<file path="src/rtl/join_recv_xc_if.sv">
// -----------------------------------------------------------------------------
// join_recv_xc_if
// AXI-Stream style bundle carrying merged 64-bit words from the receive lanes
// toward the DMA.
//   tvalid : word valid (master -> slave)
//   tready : slave can accept (slave -> master)
//   tdata  : assembled 64-bit word
//   tuser  : index of the lane the word came from
//   tlast  : last word of a programmed-length transfer
// -----------------------------------------------------------------------------
interface join_recv_xc_if #(
  parameter int CW = 2
);
  logic          tvalid;
  logic          tready;
  logic [63:0]   tdata;
  logic [CW-1:0] tuser;
  logic          tlast;

  modport master (
    output tvalid,
    output tdata,
    output tuser,
    output tlast,
    input  tready
  );

  modport slave (
    input  tvalid,
    input  tdata,
    input  tuser,
    input  tlast,
    output tready
  );
endinterface

</file>
<file path="src/rtl/join_recv_xc.sv">
// -----------------------------------------------------------------------------
// join_recv_xc
// Receive side of the channelised PAICORE link. Each lane accepts 32-bit
// half-words over an asynchronous four-phase request/acknowledge handshake,
// pairs them into 64-bit words (first half in [63:32]) and queues them in a
// small per-lane FIFO. A round-robin arbiter merges the lanes onto one
// AXI-Stream master with a programmable-length tlast and a done pulse.
//
// Ports
//   s_axis_aclk     : sole clock
//   s_axis_aresetn  : asynchronous active-low reset
//   request         : per-lane request, asynchronous to the clock
//   din             : per-lane data, lane i at [i*32 +: 32]
//   acknowledge     : per-lane acknowledge back to PAICORE
//   m_axis          : merged output stream (tvalid/tready/tdata/tuser/tlast)
//   i_rx_len        : words per transfer, 0 = unbounded
//   o_rx_done       : one-cycle pulse after the tlast beat
// -----------------------------------------------------------------------------
module join_recv_xc #(
  parameter  int Channel    = 4,
  parameter  int FIFO_DEPTH = 2,
  localparam int CW         = (Channel > 1) ? $clog2(Channel) : 1
) (
  input  logic                   s_axis_aclk,
  input  logic                   s_axis_aresetn,
  input  logic [Channel-1:0]     request,
  input  logic [Channel*32-1:0]  din,
  output logic [Channel-1:0]     acknowledge,
  join_recv_xc_if.master         m_axis,
  input  logic [31:0]            i_rx_len,
  output logic                   o_rx_done
);

  localparam int AW = $clog2(FIFO_DEPTH);
  localparam int NW = AW + 1;

  typedef enum logic {
    ST_IDLE = 1'b0,
    ST_ACK  = 1'b1
  } lane_st_e;

  // ---------------------------------------------------------------------------
  // Lane state
  // ---------------------------------------------------------------------------
  logic [Channel-1:0] r_req_s1;
  logic [Channel-1:0] r_req_s2;
  logic [Channel-1:0] r_ack;
  logic [Channel-1:0] r_half;
  lane_st_e           r_st  [Channel];
  logic [31:0]        r_hi  [Channel];
  logic [63:0]        r_mem [Channel][FIFO_DEPTH];
  logic [AW-1:0]      r_wp  [Channel];
  logic [AW-1:0]      r_rp  [Channel];
  logic [NW-1:0]      r_cnt [Channel];

  logic [Channel-1:0] w_slot;
  logic [Channel-1:0] w_cap;
  logic [Channel-1:0] w_push;
  logic [Channel-1:0] w_pop;
  logic [Channel-1:0] w_nonempty;

  // ---------------------------------------------------------------------------
  // Output stage state
  // ---------------------------------------------------------------------------
  logic          r_tvalid;
  logic [63:0]   r_tdata;
  logic [CW-1:0] r_tuser;
  logic          r_tlast;
  logic [CW-1:0] r_rr;
  logic [31:0]   r_beat;
  logic          r_done;

  logic          w_found;
  logic [CW-1:0] w_grant;
  logic [CW-1:0] w_rr_nx;
  logic          w_hs;
  logic          w_load;
  logic [31:0]   w_beat_nx;
  logic          w_tlast_nx;

  // A lane may capture only while the FIFO can still take the word being
  // assembled: the half flag stands for the slot reserved by a first half.
  always_comb begin
    w_slot     = '0;
    w_cap      = '0;
    w_push     = '0;
    w_nonempty = '0;
    for (int i = 0; i < Channel; i++) begin
      w_slot[i]     = (int'(r_cnt[i]) + int'(r_half[i])) < FIFO_DEPTH;
      w_cap[i]      = (r_st[i] == ST_IDLE) && r_req_s2[i] && w_slot[i];
      w_push[i]     = w_cap[i] && r_half[i];
      w_nonempty[i] = (r_cnt[i] != '0);
    end
  end

  // ---------------------------------------------------------------------------
  // Stage: synchroniser, handshake FSM and FIFO bookkeeping per lane
  // ---------------------------------------------------------------------------
  always_ff @(posedge s_axis_aclk or negedge s_axis_aresetn) begin
    if (!s_axis_aresetn) begin
      r_req_s1 <= '0;
      r_req_s2 <= '0;
      r_ack    <= '0;
      r_half   <= '0;
      for (int i = 0; i < Channel; i++) begin
        r_st[i]  <= ST_IDLE;
        r_wp[i]  <= '0;
        r_rp[i]  <= '0;
        r_cnt[i] <= '0;
      end
    end else begin
      r_req_s1 <= request;
      r_req_s2 <= r_req_s1;
      for (int i = 0; i < Channel; i++) begin
        case (r_st[i])
          ST_IDLE: begin
            if (w_cap[i]) begin
              r_st[i]   <= ST_ACK;
              r_ack[i]  <= 1'b1;
              r_half[i] <= ~r_half[i];
            end
          end
          ST_ACK: begin
            if (!r_req_s2[i]) begin
              r_st[i]  <= ST_IDLE;
              r_ack[i] <= 1'b0;
            end
          end
          default: begin
            r_st[i]  <= ST_IDLE;
            r_ack[i] <= 1'b0;
          end
        endcase

        if (w_push[i]) r_wp[i] <= r_wp[i] + 1'b1;
        if (w_pop[i])  r_rp[i] <= r_rp[i] + 1'b1;

        // Simultaneous push and pop leaves the occupancy unchanged.
        case ({w_push[i], w_pop[i]})
          2'b10:   r_cnt[i] <= r_cnt[i] + 1'b1;
          2'b01:   r_cnt[i] <= r_cnt[i] - 1'b1;
          default: r_cnt[i] <= r_cnt[i];
        endcase
      end
    end
  end

  // din is sampled without synchronisation: the bundled-data rule keeps it
  // stable for as long as the synchronised request is seen high.
  always_ff @(posedge s_axis_aclk) begin
    for (int i = 0; i < Channel; i++) begin
      if (w_cap[i] && !r_half[i]) r_hi[i] <= din[i*32 +: 32];
      if (w_push[i]) r_mem[i][r_wp[i]] <= {r_hi[i], din[i*32 +: 32]};
    end
  end

  // ---------------------------------------------------------------------------
  // Stage: round-robin grant and output register
  // ---------------------------------------------------------------------------
  assign w_hs   = r_tvalid && m_axis.tready;
  // Reloading while the current word is being taken avoids a bubble.
  assign w_load = !r_tvalid || m_axis.tready;

  always_comb begin : p_arb
    int idx;
    int nx;
    w_found = 1'b0;
    w_grant = '0;
    idx     = 0;
    for (int k = 0; k < Channel; k++) begin
      idx = int'(r_rr) + k;
      if (idx >= Channel) idx = idx - Channel;
      if (!w_found && w_nonempty[idx]) begin
        w_found = 1'b1;
        w_grant = idx[CW-1:0];
      end
    end
    nx = int'(w_grant) + 1;
    if (nx >= Channel) nx = 0;
    w_rr_nx = nx[CW-1:0];
  end

  always_comb begin
    w_pop = '0;
    for (int i = 0; i < Channel; i++) begin
      w_pop[i] = w_load && w_found && (int'(w_grant) == i);
    end
  end

  // tlast is decided when a word is loaded, using the beat count that will
  // hold once this cycle's handshake (if any) has been counted.
  always_comb begin
    w_beat_nx = r_beat;
    if (w_hs) w_beat_nx = r_tlast ? 32'd0 : r_beat + 32'd1;
    w_tlast_nx = (i_rx_len != 32'd0) && ((w_beat_nx + 32'd1) == i_rx_len);
  end

  always_ff @(posedge s_axis_aclk or negedge s_axis_aresetn) begin
    if (!s_axis_aresetn) begin
      r_tvalid <= 1'b0;
      r_tdata  <= '0;
      r_tuser  <= '0;
      r_tlast  <= 1'b0;
      r_rr     <= '0;
      r_beat   <= '0;
      r_done   <= 1'b0;
    end else begin
      r_done <= w_hs && r_tlast;
      r_beat <= w_beat_nx;
      if (w_load) begin
        r_tvalid <= w_found;
        if (w_found) begin
          r_tdata <= r_mem[w_grant][r_rp[w_grant]];
          r_tuser <= w_grant;
          r_tlast <= w_tlast_nx;
          r_rr    <= w_rr_nx;
        end else begin
          r_tlast <= 1'b0;
        end
      end
    end
  end

  assign acknowledge   = r_ack;
  assign m_axis.tvalid = r_tvalid;
  assign m_axis.tdata  = r_tdata;
  assign m_axis.tuser  = r_tuser;
  assign m_axis.tlast  = r_tlast;
  assign o_rx_done     = r_done;

endmodule
</file>
<file path="src/flat_wrapper.sv">
// flat-port wrapper written by rule: the top's interface ports become plain ports
module join_recv_xc_flat 
#(
  parameter  int Channel    = 4,
  parameter  int FIFO_DEPTH = 2,
  localparam int CW         = (Channel > 1) ? $clog2(Channel) : 1
)
  (s_axis_aclk, s_axis_aresetn, request, din, acknowledge, i_rx_len, o_rx_done, m_axis_tvalid, m_axis_tdata, m_axis_tuser, m_axis_tlast, m_axis_tready);
  join_recv_xc_if m_axis_i ();
  input  logic s_axis_aclk;
  input  logic s_axis_aresetn;
  input  logic [Channel-1:0] request;
  input  logic [Channel*32-1:0] din;
  output logic [Channel-1:0] acknowledge;
  input  logic [31:0] i_rx_len;
  output logic o_rx_done;
  output wire logic [$bits(m_axis_i.tvalid)-1:0] m_axis_tvalid;
  output wire logic [$bits(m_axis_i.tdata)-1:0] m_axis_tdata;
  output wire logic [$bits(m_axis_i.tuser)-1:0] m_axis_tuser;
  output wire logic [$bits(m_axis_i.tlast)-1:0] m_axis_tlast;
  input wire logic [$bits(m_axis_i.tready)-1:0] m_axis_tready;
  assign m_axis_tvalid = m_axis_i.tvalid;
  assign m_axis_tdata = m_axis_i.tdata;
  assign m_axis_tuser = m_axis_i.tuser;
  assign m_axis_tlast = m_axis_i.tlast;
  assign m_axis_i.tready = m_axis_tready;
  join_recv_xc #(.Channel(Channel), .FIFO_DEPTH(FIFO_DEPTH)) u_core (.s_axis_aclk(s_axis_aclk), .s_axis_aresetn(s_axis_aresetn), .request(request), .din(din), .acknowledge(acknowledge), .m_axis(m_axis_i), .i_rx_len(i_rx_len), .o_rx_done(o_rx_done));
endmodule
</file>
<file path="config.mk">
export PLATFORM = asap7
export DESIGN_NAME = join_recv_xc_flat
export DESIGN_NICKNAME = d
export VERILOG_FILES = /design/src/rtl/join_recv_xc_if.sv /design/src/rtl/join_recv_xc.sv /design/src/flat_wrapper.sv
export SDC_FILE = /design/constraint.sdc
export NUM_CORES = 1
export LEC_CHECK = 0
export CAP_MARGIN = 0
export CORE_MARGIN = 3
export CORE_UTILIZATION = 60
export CORNER = TC
export DETAILED_ROUTE_END_ITERATION = 10
export DONT_BUFFER_PORTS = 1
export GPL_TIMING_DRIVEN = 1
export PLACE_DENSITY = 0.78
export SLEW_MARGIN = 40
export SYNTH_ARGS = -nofsm -noshare
export SYNTH_HDL_FRONTEND = slang
export SYNTH_SLANG_ARGS = --single-unit
</file>
<file path="constraint.sdc">
# times in ps, capacitances in fF
create_clock -name s_axis_aclk -period 1690 [get_ports s_axis_aclk]
set_input_delay 422.5 -clock s_axis_aclk [delete_from_list [all_inputs] [get_ports s_axis_aclk]]
set_output_delay 422.5 -clock s_axis_aclk [all_outputs]
set_load 0.5 [all_outputs]
</file>
* Yosys cells after proc, flatten, opt, wreduce, memory -nomap -nowiden *
Memory sizes are Yosys's and may differ from the RTL's.
Cells that the tools add are included.

cells by class
  multiplexer cells = 86
  equality and inequality tests = 20
  reductions and logical operators = 59
  $add $sub $neg = 30
  bitwise gates (word level) = 14
  magnitude comparators = 23

operators by type and width
  kind                                                                 number
  two-way mux 128 bit                                                  4
  two-way mux 64 bit                                                   7
  demux 64 bit (select 1 bit)                                          4
  two-way mux 32 bit                                                   6
  less-than comparator 32 x 3 -> 1 bit (second input constant)         4
  less-than comparator 32 x 4 -> 1 bit (second input constant)         4
  greater-or-equal comparator 32 x 4 -> 1 bit (second input constant)  3
  subtractor 32 x 4 -> 32 bit (second input constant)                  3
  adder 32 x 1 -> 32 bit (second input constant)                       2
  two-way mux 1 bit                                                    43
  == test 32 bit                                                       1
  nonzero test 32 bit                                                  1
  logical AND 1 bit                                                    31
  AND reduction 2 bit                                                  9
  case mux 1 bit (2 select lines)                                      8
  case mux 2 bit (2 select lines)                                      4
  nonzero test 2 bit                                                   8
  adder 2 x 1 -> 3 bit                                                 4
  == test 2 bit (second input constant)                                6
  binary-select mux 1 bit (select 2 bit)                               5
  == test 2 x 1 -> 1 bit (second input constant)                       5
  greater-or-equal comparator 2 bit (second input constant)            5
  two-way mux 2 bit                                                    5
  inverter 1 -> 2 bit                                                  5
  16 further kinds                                                     55

storage, ports and cells
  input bits = 167
  bits in writable memories = 640
  memories kept = 2
  output and inout bits = 73
  bits in registers = 139

memories
  name          depth  width  read ports  clocked after memory_dff  write ports  line                RTL
  u_core.r_mem  4      128    1           0                         4            join_recv_xc.sv:51  logic [63:0] r_mem [Channel][FIFO_DEPTH];
  u_core.r_hi   4      32     4           0                         4            join_recv_xc.sv:50  logic [31:0] r_hi [Channel];

* Depth between registers and ports, before layout *
Gate-level depths: netlist (run 1).

  depth in word-level cells = 23
  mapped depth = 15
  depth with buffers taken out = 12

* Worst setup path before layout (run 1) *
OpenSTA, ideal clock, no wires.

  path type = input port to flip-flop
  start point = input port m_axis_tready
  end point = register u_core.r_tlast, in the netlist u_core.m_axis.tlast
  library setup time = 19.0 ps
  slack = 821.4 ps
  stages = 13
  data arrival time = 849.6 ps
  cells stage by stage = BUFx2 AND5x2 XNOR2x2 AND4x1 AND4x1 BUFx6f AND3x1 BUFx2 AND3x1 XNOR2x2 OR5x1 NOR3x1 AO31x2

between the ends
  cells in the longest elaborated chain, start to end = 6

ends and longest elaborated chain
  what                    line                 RTL
  start, declared         flat_wrapper.sv:21   input wire logic [$bits(m_axis_i.tready)-1:0] m_axis_tready;
  logical AND 1 bit       join_recv_xc.sv:160  assign w_hs = r_tvalid && m_axis.tready;
  two-way mux 32 bit      join_recv_xc.sv:194  if (w_hs) w_beat_nx = r_tlast ? 32'd0 : r_beat + 32'd1;
  adder 32 x 1 -> 32 bit  join_recv_xc.sv:195  w_tlast_nx = (i_rx_len != 32'd0) && ((w_beat_nx + 32'd1) == i_rx_len);
  == test 32 bit          join_recv_xc.sv:195
  logical AND 1 bit       join_recv_xc.sv:195
  two-way mux 1 bit       join_recv_xc.sv:212  if (w_found) begin
  end signal, assigned    join_recv_xc.sv:215  r_tlast <= w_tlast_nx;
  end, declared           join_recv_xc.sv:68   logic r_tlast;

Parallel ways exist; a longest one is shown, timed or not.
A chain may end at the register's enable or synchronous reset.

* Worst setup path in the final report (run 1) *
  start point = input port m_axis_tready
  end point = register u_core.r_tlast, in the netlist u_core.m_axis.tlast

between the ends
  cells in the longest elaborated chain, start to end = 6

ends and longest elaborated chain
  what                      line                 RTL
  logical AND 1 bit         join_recv_xc.sv:160
  two-way mux 32 bit        join_recv_xc.sv:194
  via u_core.w_beat_nx[12]  join_recv_xc.sv:78   logic [31:0] w_beat_nx;
  adder 32 x 1 -> 32 bit    join_recv_xc.sv:195
  == test 32 bit            join_recv_xc.sv:195
  logical AND 1 bit         join_recv_xc.sv:195
  two-way mux 1 bit         join_recv_xc.sv:212

The timed path passes the listed nets, and every way through them passes these cells.

==> flow_summary.json, run 1 <==
{
  "drtAntennaViolNets": 0,
  "floorplan.die_area_um2": 1250,
  "share_of_post_route_cells_with_drive_strength_above_1_pct": 16.3,
  "gp_congestion": 0.611,
  "clkSinkCount": 779,
  "core_region_area_um2": 857,
  "routed_via_density": 8.67,
  "synthesis.area_per_instance_um2": 0.134,
  "m2_length_um": 4900,
  "worst-path-max-fanout": 23,
  "netlist_area_before_placement_um2": 519,
  "area_growth_syn_to_layout_pct": 4.88,
  "yosys_most_used_dff": "DFFHQNx1",
  "fin_setup_tns_ps": 0,
  "final_setup_violation_count": 0,
  "detail_route.drc_violations": 0,
  "ctsRootBufferMaster": "BUFx8",
  "max-clock-path-buffers": 3,
  "timing.final.crit_period_ps": 915,
  "clock_tree.htree_level_count": 2,
  "wire_per_inst_um": 3.18,
  "initial_core_utilization_pct": 60.6,
  "number_of_buffers_created_by_cts": 41,
  "first_global_vias": 29100,
  "timing.hold.worst.class": "flip-flop to flip-flop",
  "multi_input_comb_area_um2": 242,
  "sequential_cell_area_um2": 239,
  "grt_setup_unrepaired": "false",
  "finish.instance_area_um2": 544,
  "timing_worst_setup_path_type": "primary input to flip-flop",
  "rows": 108,
  "route.m4.wl_um": 2640,
  "timing.critical_path.required_ps": 1765,
  "design.final.nets": 3993,
  "gr-total-overflow": 0,
  "outcome": "finished, final reports clean",
  "postCtsSetupRepairBufs": 0,
  "clkTransAtPathRegs_ps": 17,
  "post_cts_gate_resize_count": 0,
  "slew_headroom_pct": 37.0,
  "worst-endpoint-arrival_ps": 990,
  "critical_path.startpoint_type": "primary input",
  "placement.cell_area_um2": 517,
  "max_clock_freq_ghz": 1.09,
  "cts_tree": "built",
  "fill_cells": 4378,
  "insertedDiodeCount": 0,
  "ys_types": 46,
  "post_cts_hold_buffer_count": 0,
  "fp.dieH_um": 35.4,
  "totalPowerFinal_mw": 3.14,
  "synth.yosys.seq_area_share_pct": 46.1,
  "postRouteWirelength_um": 13100,
  "drt_iter0_drc": 1112,
  "clk-insertion-delay-late_ps": 100,
  "syn-instance-count": 3880,
  "power.leakage_nw": 438,
  "grt_first_pass_wirelength_um": 18700,
  "io_buffer_count": 0,
  "chipWidth_um": 35.4,
  "grt_usage_pct": 11.8,
  "finClkSkew_ps": 12.2,
  "timing.max_cap.violations": 0,
  "dpl_hpwl_um": 9300,
  "power.density_nw_per_um2": 5770,
  "synth.yosys.warnings": 1,
  "vias": 35800,
  "cp-end-kind": "flip-flop",
  "timing.final.crit_share_pct": 54.1,
  "timing_max_transition_violations_final": 0,
  "timing.final.hold_violations": 0,
  "ys_ff_latch": 779,
  "maximum_number_of_pins_on_one_net_before_global_route_repair": 148,
  "detailed_routed_wire_length_on_m3_um": 4980,
  "worstMarginPinSlew_ps": 202,
  "async_flop_share_pct": 17.8,
  "firstDrtPassIters": 4,
  "vdd_drop_max_uv": 3430,
  "floorplan.io_pins": 240
}
-- cell type report --
type                       count  area share (%)
timing repair buffer          79            3.13
sequential                   779            44.0
multi-input combinational   2456            44.5
tie                          139            1.12
inverter                     330            2.66
tap                          271            1.45
clock buffer                  69            3.12
clock inverter                 6           0.102
-- metal layers --
layer | vias up | track usage, % | share of wire [%]
M5 | 4 | 3.29 | 4.5
M4 | 278 | 6.59 | 20
M1 | 12900 | - | -
M3 | 3141 | 18.3 | 38
M7 | - | 0 | 0
M6 | 0 | 0 | 0
M2 | 19500 | 30.7 | 37
-- critical path, cell delays in order --
cell	delay, ps
INVx1	31
OR3x1	95
INVx1	80
OR5x1	72
NAND2x2	31
AND5x1	45
AND3x1	46
AND3x4	40
XNOR2x2	37
OR5x1	42
NOR3x1	17
AO31x2	22
-- power by group --
group / leakage, nW / total [mW] / switching (mW) / internal (mW)
Clock: 26.6 / 0.399 / 0.190 / 0.209
Combinational: 241 / 1.54 / 0.785 / 0.756
Sequential: 170 / 1.20 / 0.204 / 0.997
-- worst paths after layout --
| kind | slack (ps) | cells past startpoint | start | to |
|---|---|---|---|---|
| hold reg to reg | 41 | 1 | u_core.r_req_s1[2]$_DFF_PN0_ | u_core.r_req_s2[2]$_DFF_PN0_ |
| min in group asynchronous | 300 | 0 | s_axis_aresetn | u_core.m_axis.tdata[35]$_DFFE_PN0P_ |
| max in group asynchronous | 1241 | 2 | s_axis_aresetn | u_core.r_cnt[1]$_DFFE_PN0P_ |
| hold / removal | 41 | 1 | u_core.r_req_s1[2]$_DFF_PN0_ | u_core.r_req_s2[2]$_DFF_PN0_ |
| setup reg to reg | 1034 | 11 | u_core.m_axis.tvalid$_DFFE_PN0P_ | u_core.m_axis.tlast$_DFFE_PN0P_ |
| setup / recovery | 775 | 12 | m_axis_tready | u_core.m_axis.tlast$_DFFE_PN0P_ |
-- cell usage in the layout (no fill, tap or decap), drive strengths merged --
cell       count
DFFHQN       640
AO21         532
AND3         374
INV          336
NOR2         309
AOI21        270
OA211        261
NAND2        237
BUF          148
DFFASRHQN    139
TIEHI        139
OR3          107
OAI21         78
OR2           77
XNOR2         48
AND2          29
OA21          23
OR4           23
OR5           21
AND4          19
XOR2          16
NOR3           6
AOI211         6
AND5           6
AO31           4
AO221          2
OA31           2
AO32           2
AO22           1
AOI22          1
OA33           1
NAND3          1
-- state kept, by name, indices dropped and copies added (netlist names) --
| name | flops |
|---|---|
| u_core.acknowledge | 4 |
| u_core.m_axis.tdata | 64 |
| u_core.m_axis.tlast | 1 |
| u_core.m_axis.tuser | 2 |
| u_core.m_axis.tvalid | 1 |
| u_core.o_rx_done | 1 |
| u_core.r_beat | 32 |
| u_core.r_cnt | 8 |
| u_core.r_half | 4 |
| u_core.r_hi | 128 |
| u_core.r_mem | 512 |
| u_core.r_req_s1 | 4 |
| u_core.r_req_s2 | 4 |
| u_core.r_rp | 4 |
| u_core.r_rr | 2 |
| u_core.r_st | 4 |
| u_core.r_wp | 4 |
-- metrics by stage --
step | cells | utilization [%] | hold slack [ps] | worst slack (ps)
finish | 4129 | 63.6 | 40.6 | 775
global route | 4129 | 63.6 | 38.7 | 769
CTS | 4102 | 62.4 | 38.3 | 789
detailed placement | 4027 | 60.4 | 46.9 | 688
global placement | 4016 | 60.0 | 47.0 | 692
floorplan | 4018 | - | 46.6 | 821
-- logic make-up (layout without fill, tap and decap cells) --
kind of cell | count (synthesis) | count (layout) | share of synthesized area [%]
buffers and inverters | 644 | 484 | 7.27
AND/OR/NAND/NOR | 1209 | 1209 | 20.9
other | 1 | 139 | 0.00843
flip-flops | 779 | 779 | 46.1
AO/OA/AOI/OAI | 1183 | 1183 | 23.8
XOR/XNOR | 64 | 64 | 1.98
-- Yosys cell counts, types with 2 or more instances --
| cell | count | area share [%] |
|---|---|---|
| BUFx6f | 3 | 0.084 |
| DFFHQNx1 | 640 | 36 |
| INVx1 | 329 | 2.8 |
| AO31x2 | 4 | 0.18 |
| OA31x2 | 2 | 0.084 |
| NAND2x1 | 235 | 4.0 |
| OR5x1 | 20 | 0.45 |
| AO221x1 | 2 | 0.056 |
| AND3x1 | 373 | 6.3 |
| XNOR2x2 | 47 | 1.5 |
| OAI21x1 | 78 | 1.8 |
| OR4x1 | 22 | 0.43 |
| BUFx2 | 304 | 4.3 |
| NOR3x1 | 6 | 0.19 |
| OR2x2 | 76 | 1.3 |
| OA21x2 | 23 | 0.45 |
| XOR2x2 | 16 | 0.49 |
| AOI211x1 | 6 | 0.20 |
| AND2x2 | 28 | 0.47 |
| BUFx3 | 4 | 0.067 |
| AOI21x1 | 270 | 6.1 |
| OA211x2 | 261 | 5.9 |
| DFFASRHQNx1 | 139 | 10 |
| OR3x1 | 107 | 1.8 |
| AO32x1 | 2 | 0.045 |
| AND5x1 | 4 | 0.090 |
| AO21x1 | 532 | 9.0 |
| AND4x2 | 2 | 0.045 |
| NOR2x1 | 309 | 5.2 |
| AND5x2 | 2 | 0.11 |
| NAND2x2 | 2 | 0.056 |
| BUFx5 | 2 | 0.045 |
| AND4x1 | 17 | 0.33 |
Note: power is estimated with default switching activity, not from simulation.
==> run 2, diff against run 1 <==
==> constraint.sdc (replaced) <==
# times in ps, capacitances in fF
create_clock -name s_axis_aclk -period 845 [get_ports s_axis_aclk]
set_input_delay 211.25 -clock s_axis_aclk [delete_from_list [all_inputs] [get_ports s_axis_aclk]]
set_output_delay 211.25 -clock s_axis_aclk [all_outputs]
set_load 0.5 [all_outputs]
==> run 2 against run 1 <==
  * Die area did not move
  * Worst hold slack improved by 3.8 ps
  * Combinational power grew 98%
  * Global-route usage grew 0.15 points
  * Sequential share of layout area up 0.10 points
  * Critical path depth stayed put
  * Critical endpoint is now u_core.m_axis.tdata[22]$_DFFE_PN0P_
  * Largest power group unchanged
==> flow_summary.json, run 2 (synthesis results as in run 1) <==
{
  "grt_usage_pct": 12.0,
  "power.density_nw_per_um2": 11500,
  "insertedDiodeCount": 0,
  "number_of_buffers_created_by_cts": 42,
  "cts_tree": "built",
  "critical-path-top-cell-by-count": "AO21x1",
  "critical_path.startpoint_type": "flip-flop",
  "core_region_area_um2": 857,
  "timing_max_transition_violations_final": 0,
  "worstMarginPinSlew_ps": 225,
  "timing.critical_path.required_ps": 934,
  "cp-end-kind": "flip-flop",
  "floorplan.io_pins": 240,
  "layout_common_cells": "640 x DFFHQNx1, 530 x AO21x1, 373 x AND3x1",
  "final-instance-count-excl-fill": 4129,
  "grt_setup_unrepaired": "false",
  "routed_via_density": 8.65,
  "io_buffer_count": 0,
  "holdPathEnd": "u_core.r_req_s2[0]$_DFF_PN0_",
  "placedCellCount": 4028,
  "largest_delay_share_family_worst_path": "compound AO/OA/AOI/OAI gates",
  "placement.cell_area_um2": 517,
  "finish.instance_area_um2": 543,
  "first_global_vias": 29100,
  "power.leakage_nw": 435,
  "finClkSkew_ps": 12.8,
  "max_clock_freq_ghz": 1.48,
  "commonest_non_fill_non_tap_cell_in_the_layout": "DFFHQNx1",
  "hold_slack_ps": 44.3,
  "critical_path.slowest_cell": "OA211x2",
  "ctsRootBufferMaster": "BUFx8",
  "floorplan.die_area_um2": 1250,
  "worst-path-max-fanout": 79,
  "post_cts_hold_buffer_count": 0,
  "largest_register_ffs": 512,
  "chipWidth_um": 35.4,
  "final_setup_violation_count": 0,
  "initial_core_utilization_pct": 60.6,
  "cp_buf_inv_count": 3,
  "cpPeakStageDelay_ps": 102,
  "clock_tree.htree_level_count": 2,
  "area_growth_syn_to_layout_pct": 4.64,
  "vias": 35700,
  "fin_setup_tns_ps": 0,
  "rows": 108,
  "gr-total-overflow": 0,
  "share_of_post_route_cells_with_drive_strength_above_1_pct": 16.3,
  "multi_input_comb_area_um2": 242,
  "post_cts_gate_resize_count": 0,
  "hold_depth": 1,
  "dpl_hpwl_um": 9260,
  "grt_first_pass_wirelength_um": 18900,
  "critical_path.cell_chain": "AND2x2, AO21x1, AO32x1, NAND2x1, NAND2x1, BUFx10, BUFx24, BUFx24, OA211x2, AO21x1, OA211x2, AO21x1",
  "r2r_depth": 12,
  "postCtsSetupRepairBufs": 0,
  "maximum_number_of_pins_on_one_net_before_global_route_repair": 158,
  "timing.final.crit_share_pct": 79.8,
  "max-clock-path-buffers": 3,
  "worst-endpoint-arrival_ps": 763,
  "r2r_start": "u_core.r_cnt[0]$_DFFE_PN0P_",
  "drt_iter0_drc": 1064,
  "timing.final.hold_violations": 0,
  "timing_worst_setup_path_type": "flip-flop to flip-flop",
  "postRouteWirelength_um": 13200,
  "fill_cells": 4291,
  "drtAntennaViolNets": 0,
  "vdd_drop_max_uv": 7540,
  "clkTransAtPathRegs_ps": 23,
  "outcome": "finished, final reports clean",
  "slew_headroom_pct": 29.7,
  "timing.max_cap.violations": 0,
  "worstHoldStart": "u_core.r_req_s1[0]$_DFF_PN0_",
  "timing.final.crit_period_ps": 674,
  "r2r_setup_slack_ps": 171,
  "fp.dieH_um": 35.4,
  "sequential_cell_area_um2": 239,
  "firstDrtPassIters": 6,
  "design.final.nets": 3994,
  "detail_route.drc_violations": 0,
  "gp_congestion": 0.611,
  "clk-insertion-delay-late_ps": 102,
  "clkSinkCount": 779,
  "critical_path.reg2reg.endpoint": "u_core.m_axis.tdata[22]$_DFFE_PN0P_",
  "timing.hold.worst.class": "flip-flop to flip-flop",
  "totalPowerFinal_mw": 6.24,
  "wire_per_inst_um": 3.19
}
## run 2: where the power goes
| group | total, mW | switching, mW | internal [mW] |
|---|---|---|---|
| combinational | 3.05 | 1.56 | 1.49 |
| sequential | 2.39 | 0.397 | 1.99 |
| clock | 0.799 | 0.398 | 0.401 |
| total | 6.24 | 2.35 | 3.89 |
## run 2: worst max path at each step
stage                                           startpoint                                  end  slack, ps  depth (start not counted)
after detailed placement                     m_axis_tready      u_core.m_axis.tlast$_DFFE_PN0P_        149                         11
after CTS                 u_core.m_axis.tvalid$_DFFE_PN0P_      u_core.m_axis.tlast$_DFFE_PN0P_        251                         11
after global placement                       m_axis_tready      u_core.m_axis.tlast$_DFFE_PN0P_        154                         11
after global routing           u_core.r_cnt[0]$_DFFE_PN0P_  u_core.m_axis.tdata[22]$_DFFE_PN0P_        179                         13
after floorplan                              m_axis_tready      u_core.m_axis.tlast$_DFFE_PN0P_        188                         13
final                          u_core.r_cnt[0]$_DFFE_PN0P_  u_core.m_axis.tdata[22]$_DFFE_PN0P_        171                         12
## run 2: final cells by class
cell class,count,area share [%]
Multi-Input combinational cell,2456,44.6
Sequential cell,779,44.1
Clock buffer,56,2.86
Timing Repair Buffer,79,2.86
Inverter,330,2.67
Tap cell,271,1.45
Tie cell,139,1.12
Clock inverter,19,0.419
## run 2: layer usage
layer	wire [um]	track usage, %	vias to the layer above
M1	-	-	12900
M2	4920	31.0	19400
M3	5020	18.6	3188
M4	2650	6.47	268
M5	604	3.49	8
M6	2	0	0
M7	0	0	-
## run 2: stage by stage
stage	utilization [%]	worst slack [ps]
detailed placement	60.3	149
CTS	62.4	251
global placement	60.1	154
floorplan	-	188
finish	63.4	171
global route	63.4	179
==> run 3, diff against run 2 <==
==> constraint.sdc (replaced) <==
# times in ps, capacitances in fF
create_clock -name s_axis_aclk -period 660 [get_ports s_axis_aclk]
set_input_delay 165 -clock s_axis_aclk [delete_from_list [all_inputs] [get_ports s_axis_aclk]]
set_output_delay 165 -clock s_axis_aclk [all_outputs]
set_load 0.5 [all_outputs]
==> run 3 against run 2 <==
  * Worst hold slack worse by 3.8 ps
  * Final cell count is 0.22% higher
  * Fmax is 5.7% higher
  * Largest cell class unchanged
  * Count of clock-buffer cells in the layout is 12 higher
  * Total power is 28% higher
  * Flip-flop and latch count stayed put
  * Final area is 0.20% higher
  * Die area stayed put
  * Highest routed layer unchanged
  * Global-route usage is 0.091 points lower
==> flow_summary.json, run 3 (synthesis results as in run 1) <==
{
  "cts_tree": "built",
  "cp-end-kind": "flip-flop",
  "commonest_non_fill_non_tap_cell_in_the_layout": "DFFHQNx1",
  "vdd_drop_max_uv": 6160,
  "largest_register_ffs": 512,
  "vias": 35700,
  "outcome": "finished, final reports clean",
  "timing_worst_setup_path_type": "flip-flop to flip-flop",
  "gp_congestion": 0.610,
  "area_growth_syn_to_layout_pct": 4.84,
  "fin_setup_tns_ps": 0,
  "r2r_setup_slack_ps": 23,
  "grt_usage_pct": 11.9,
  "chipWidth_um": 35.4,
  "drtAntennaViolNets": 0,
  "routed_via_density": 8.62,
  "insertedDiodeCount": 0,
  "critical_path.startpoint_type": "flip-flop",
  "critical_path.cell_chain": "AND2x2, AO21x1, AO32x1, NAND2x1, NAND2x1, BUFx10, BUFx24, BUFx24, OA211x2, AO21x1, OA211x2, AO21x1",
  "power.density_nw_per_um2": 14700,
  "initial_core_utilization_pct": 60.6,
  "first_global_vias": 29300,
  "number_of_buffers_created_by_cts": 42,
  "worst-path-max-fanout": 74,
  "cpPeakStageDelay_ps": 90,
  "worst-endpoint-arrival_ps": 726,
  "rows": 108,
  "critical_path.slowest_cell": "OA211x2",
  "timing.critical_path.required_ps": 749,
  "firstDrtPassIters": 4,
  "timing.hold.worst.class": "primary input to asynchronous set/reset pin",
  "floorplan.die_area_um2": 1250,
  "post_cts_gate_resize_count": 0,
  "max-clock-path-buffers": 3,
  "floorplan.io_pins": 240,
  "slew_headroom_pct": 31.9,
  "timing_max_transition_violations_final": 0,
  "core_region_area_um2": 857,
  "clock_tree.htree_level_count": 2,
  "drt_iter0_drc": 1041,
  "worstMarginPinSlew_ps": 218,
  "timing.final.crit_share_pct": 96.6,
  "cp_buf_inv_count": 3,
  "final_setup_violation_count": 0,
  "dpl_hpwl_um": 9360,
  "timing.final.crit_period_ps": 637,
  "postRouteWirelength_um": 13100,
  "postCtsSetupRepairBufs": 0,
  "share_of_post_route_cells_with_drive_strength_above_1_pct": 16.5,
  "wire_per_inst_um": 3.16,
  "critical-path-top-cell-by-count": "AO21x1",
  "ctsRootBufferMaster": "BUFx8",
  "gr-total-overflow": 0,
  "max_clock_freq_ghz": 1.57,
  "clkSinkCount": 779,
  "fp.dieH_um": 35.4,
  "layout_common_cells": "640 x DFFHQNx1, 530 x AO21x1, 373 x AND3x1",
  "design.final.nets": 4000,
  "grt_setup_unrepaired": "false",
  "io_buffer_count": 0,
  "clkTransAtPathRegs_ps": 21,
  "detail_route.drc_violations": 0,
  "power.leakage_nw": 437,
  "totalPowerFinal_mw": 8.01,
  "grt_first_pass_wirelength_um": 18800,
  "timing.final.hold_violations": 0,
  "maximum_number_of_pins_on_one_net_before_global_route_repair": 133,
  "largest_delay_share_family_worst_path": "compound AO/OA/AOI/OAI gates",
  "post_cts_hold_buffer_count": 0,
  "finClkSkew_ps": 12.1,
  "clk-insertion-delay-late_ps": 101,
  "timing.max_cap.violations": 0
}
==> run 3: cell types whose count changed in the layout (fill, tap and decap cells not counted), sizes merged <==
cell     change
BUF         +18
CKINVDC      -1
INV          -8
==> run 3: through the flow <==
| step | utilization (%) | hold slack (ps) | instance area [um^2] | instances | setup WS [ps] |
|---|---|---|---|---|---|
| 2_1_floorplan | - | 46.6 | 525 | 4018 | 48.9 |
| 3_3_place_gp | 60.2 | 47.1 | 516 | 4028 | 56.2 |
| 3_5_place_dp | 60.8 | 47.5 | 521 | 4048 | 50.8 |
| 4_1_cts | 63.0 | 34.2 | 540 | 4126 | 101 |
| 5_1_grt | 63.5 | 31.4 | 544 | 4138 | 32.8 |
| 6_report | 63.5 | 40.5 | 544 | 4138 | 22.5 |
==> run 3: layout make-up <==
| class | count | area, um^2 |
|---|---|---|
| multi-input combinational | 2456 | 242 |
| sequential | 779 | 239 |
| inverter | 330 | 14.5 |
| timing repair buffer | 85 | 15.1 |
| clock buffer | 68 | 18.2 |
| clock inverter | 10 | 1.11 |
| tap | 271 | 7.90 |
| tie | 139 | 6.08 |
| fill | 4295 | 312 |
==> run 3: path summary, 6_finish.rpt <==
kind	start	to	depth (start not counted)
min reg2reg	u_core.r_req_s1[2]$_DFF_PN0_	u_core.r_req_s2[2]$_DFF_PN0_	1
max in group asynchronous	s_axis_aresetn	u_core.acknowledge[1]$_DFFE_PN0P_	2
min	s_axis_aresetn	u_core.m_axis.tdata[4]$_DFFE_PN0P_	0
max reg2reg	u_core.r_cnt[0]$_DFFE_PN0P_	u_core.m_axis.tdata[37]$_DFFE_PN0P_	12
min in group s_axis_aclk	u_core.r_req_s1[2]$_DFF_PN0_	u_core.r_req_s2[2]$_DFF_PN0_	1
max	u_core.r_cnt[0]$_DFFE_PN0P_	u_core.m_axis.tdata[37]$_DFFE_PN0P_	12
==> run 3: where the power goes <==
group          switching (mW)  total, mW  internal (mW)
clock network           0.497       1.08          0.587
logic                    1.99       3.86           1.87
registers               0.511       3.06           2.55
total                    3.00       8.01           5.01
==> run 3: layer usage <==
layer | up-vias | wire length [um] | global-route usage (%)
M1 | 12900 | - | -
M2 | 19300 | 4960 | 31.4
M3 | 3161 | 4890 | 18.2
M4 | 277 | 2620 | 6.30
M5 | 6 | 592 | 3.31
M6 | 0 | 2 | 0
M7 | - | 0 | 0
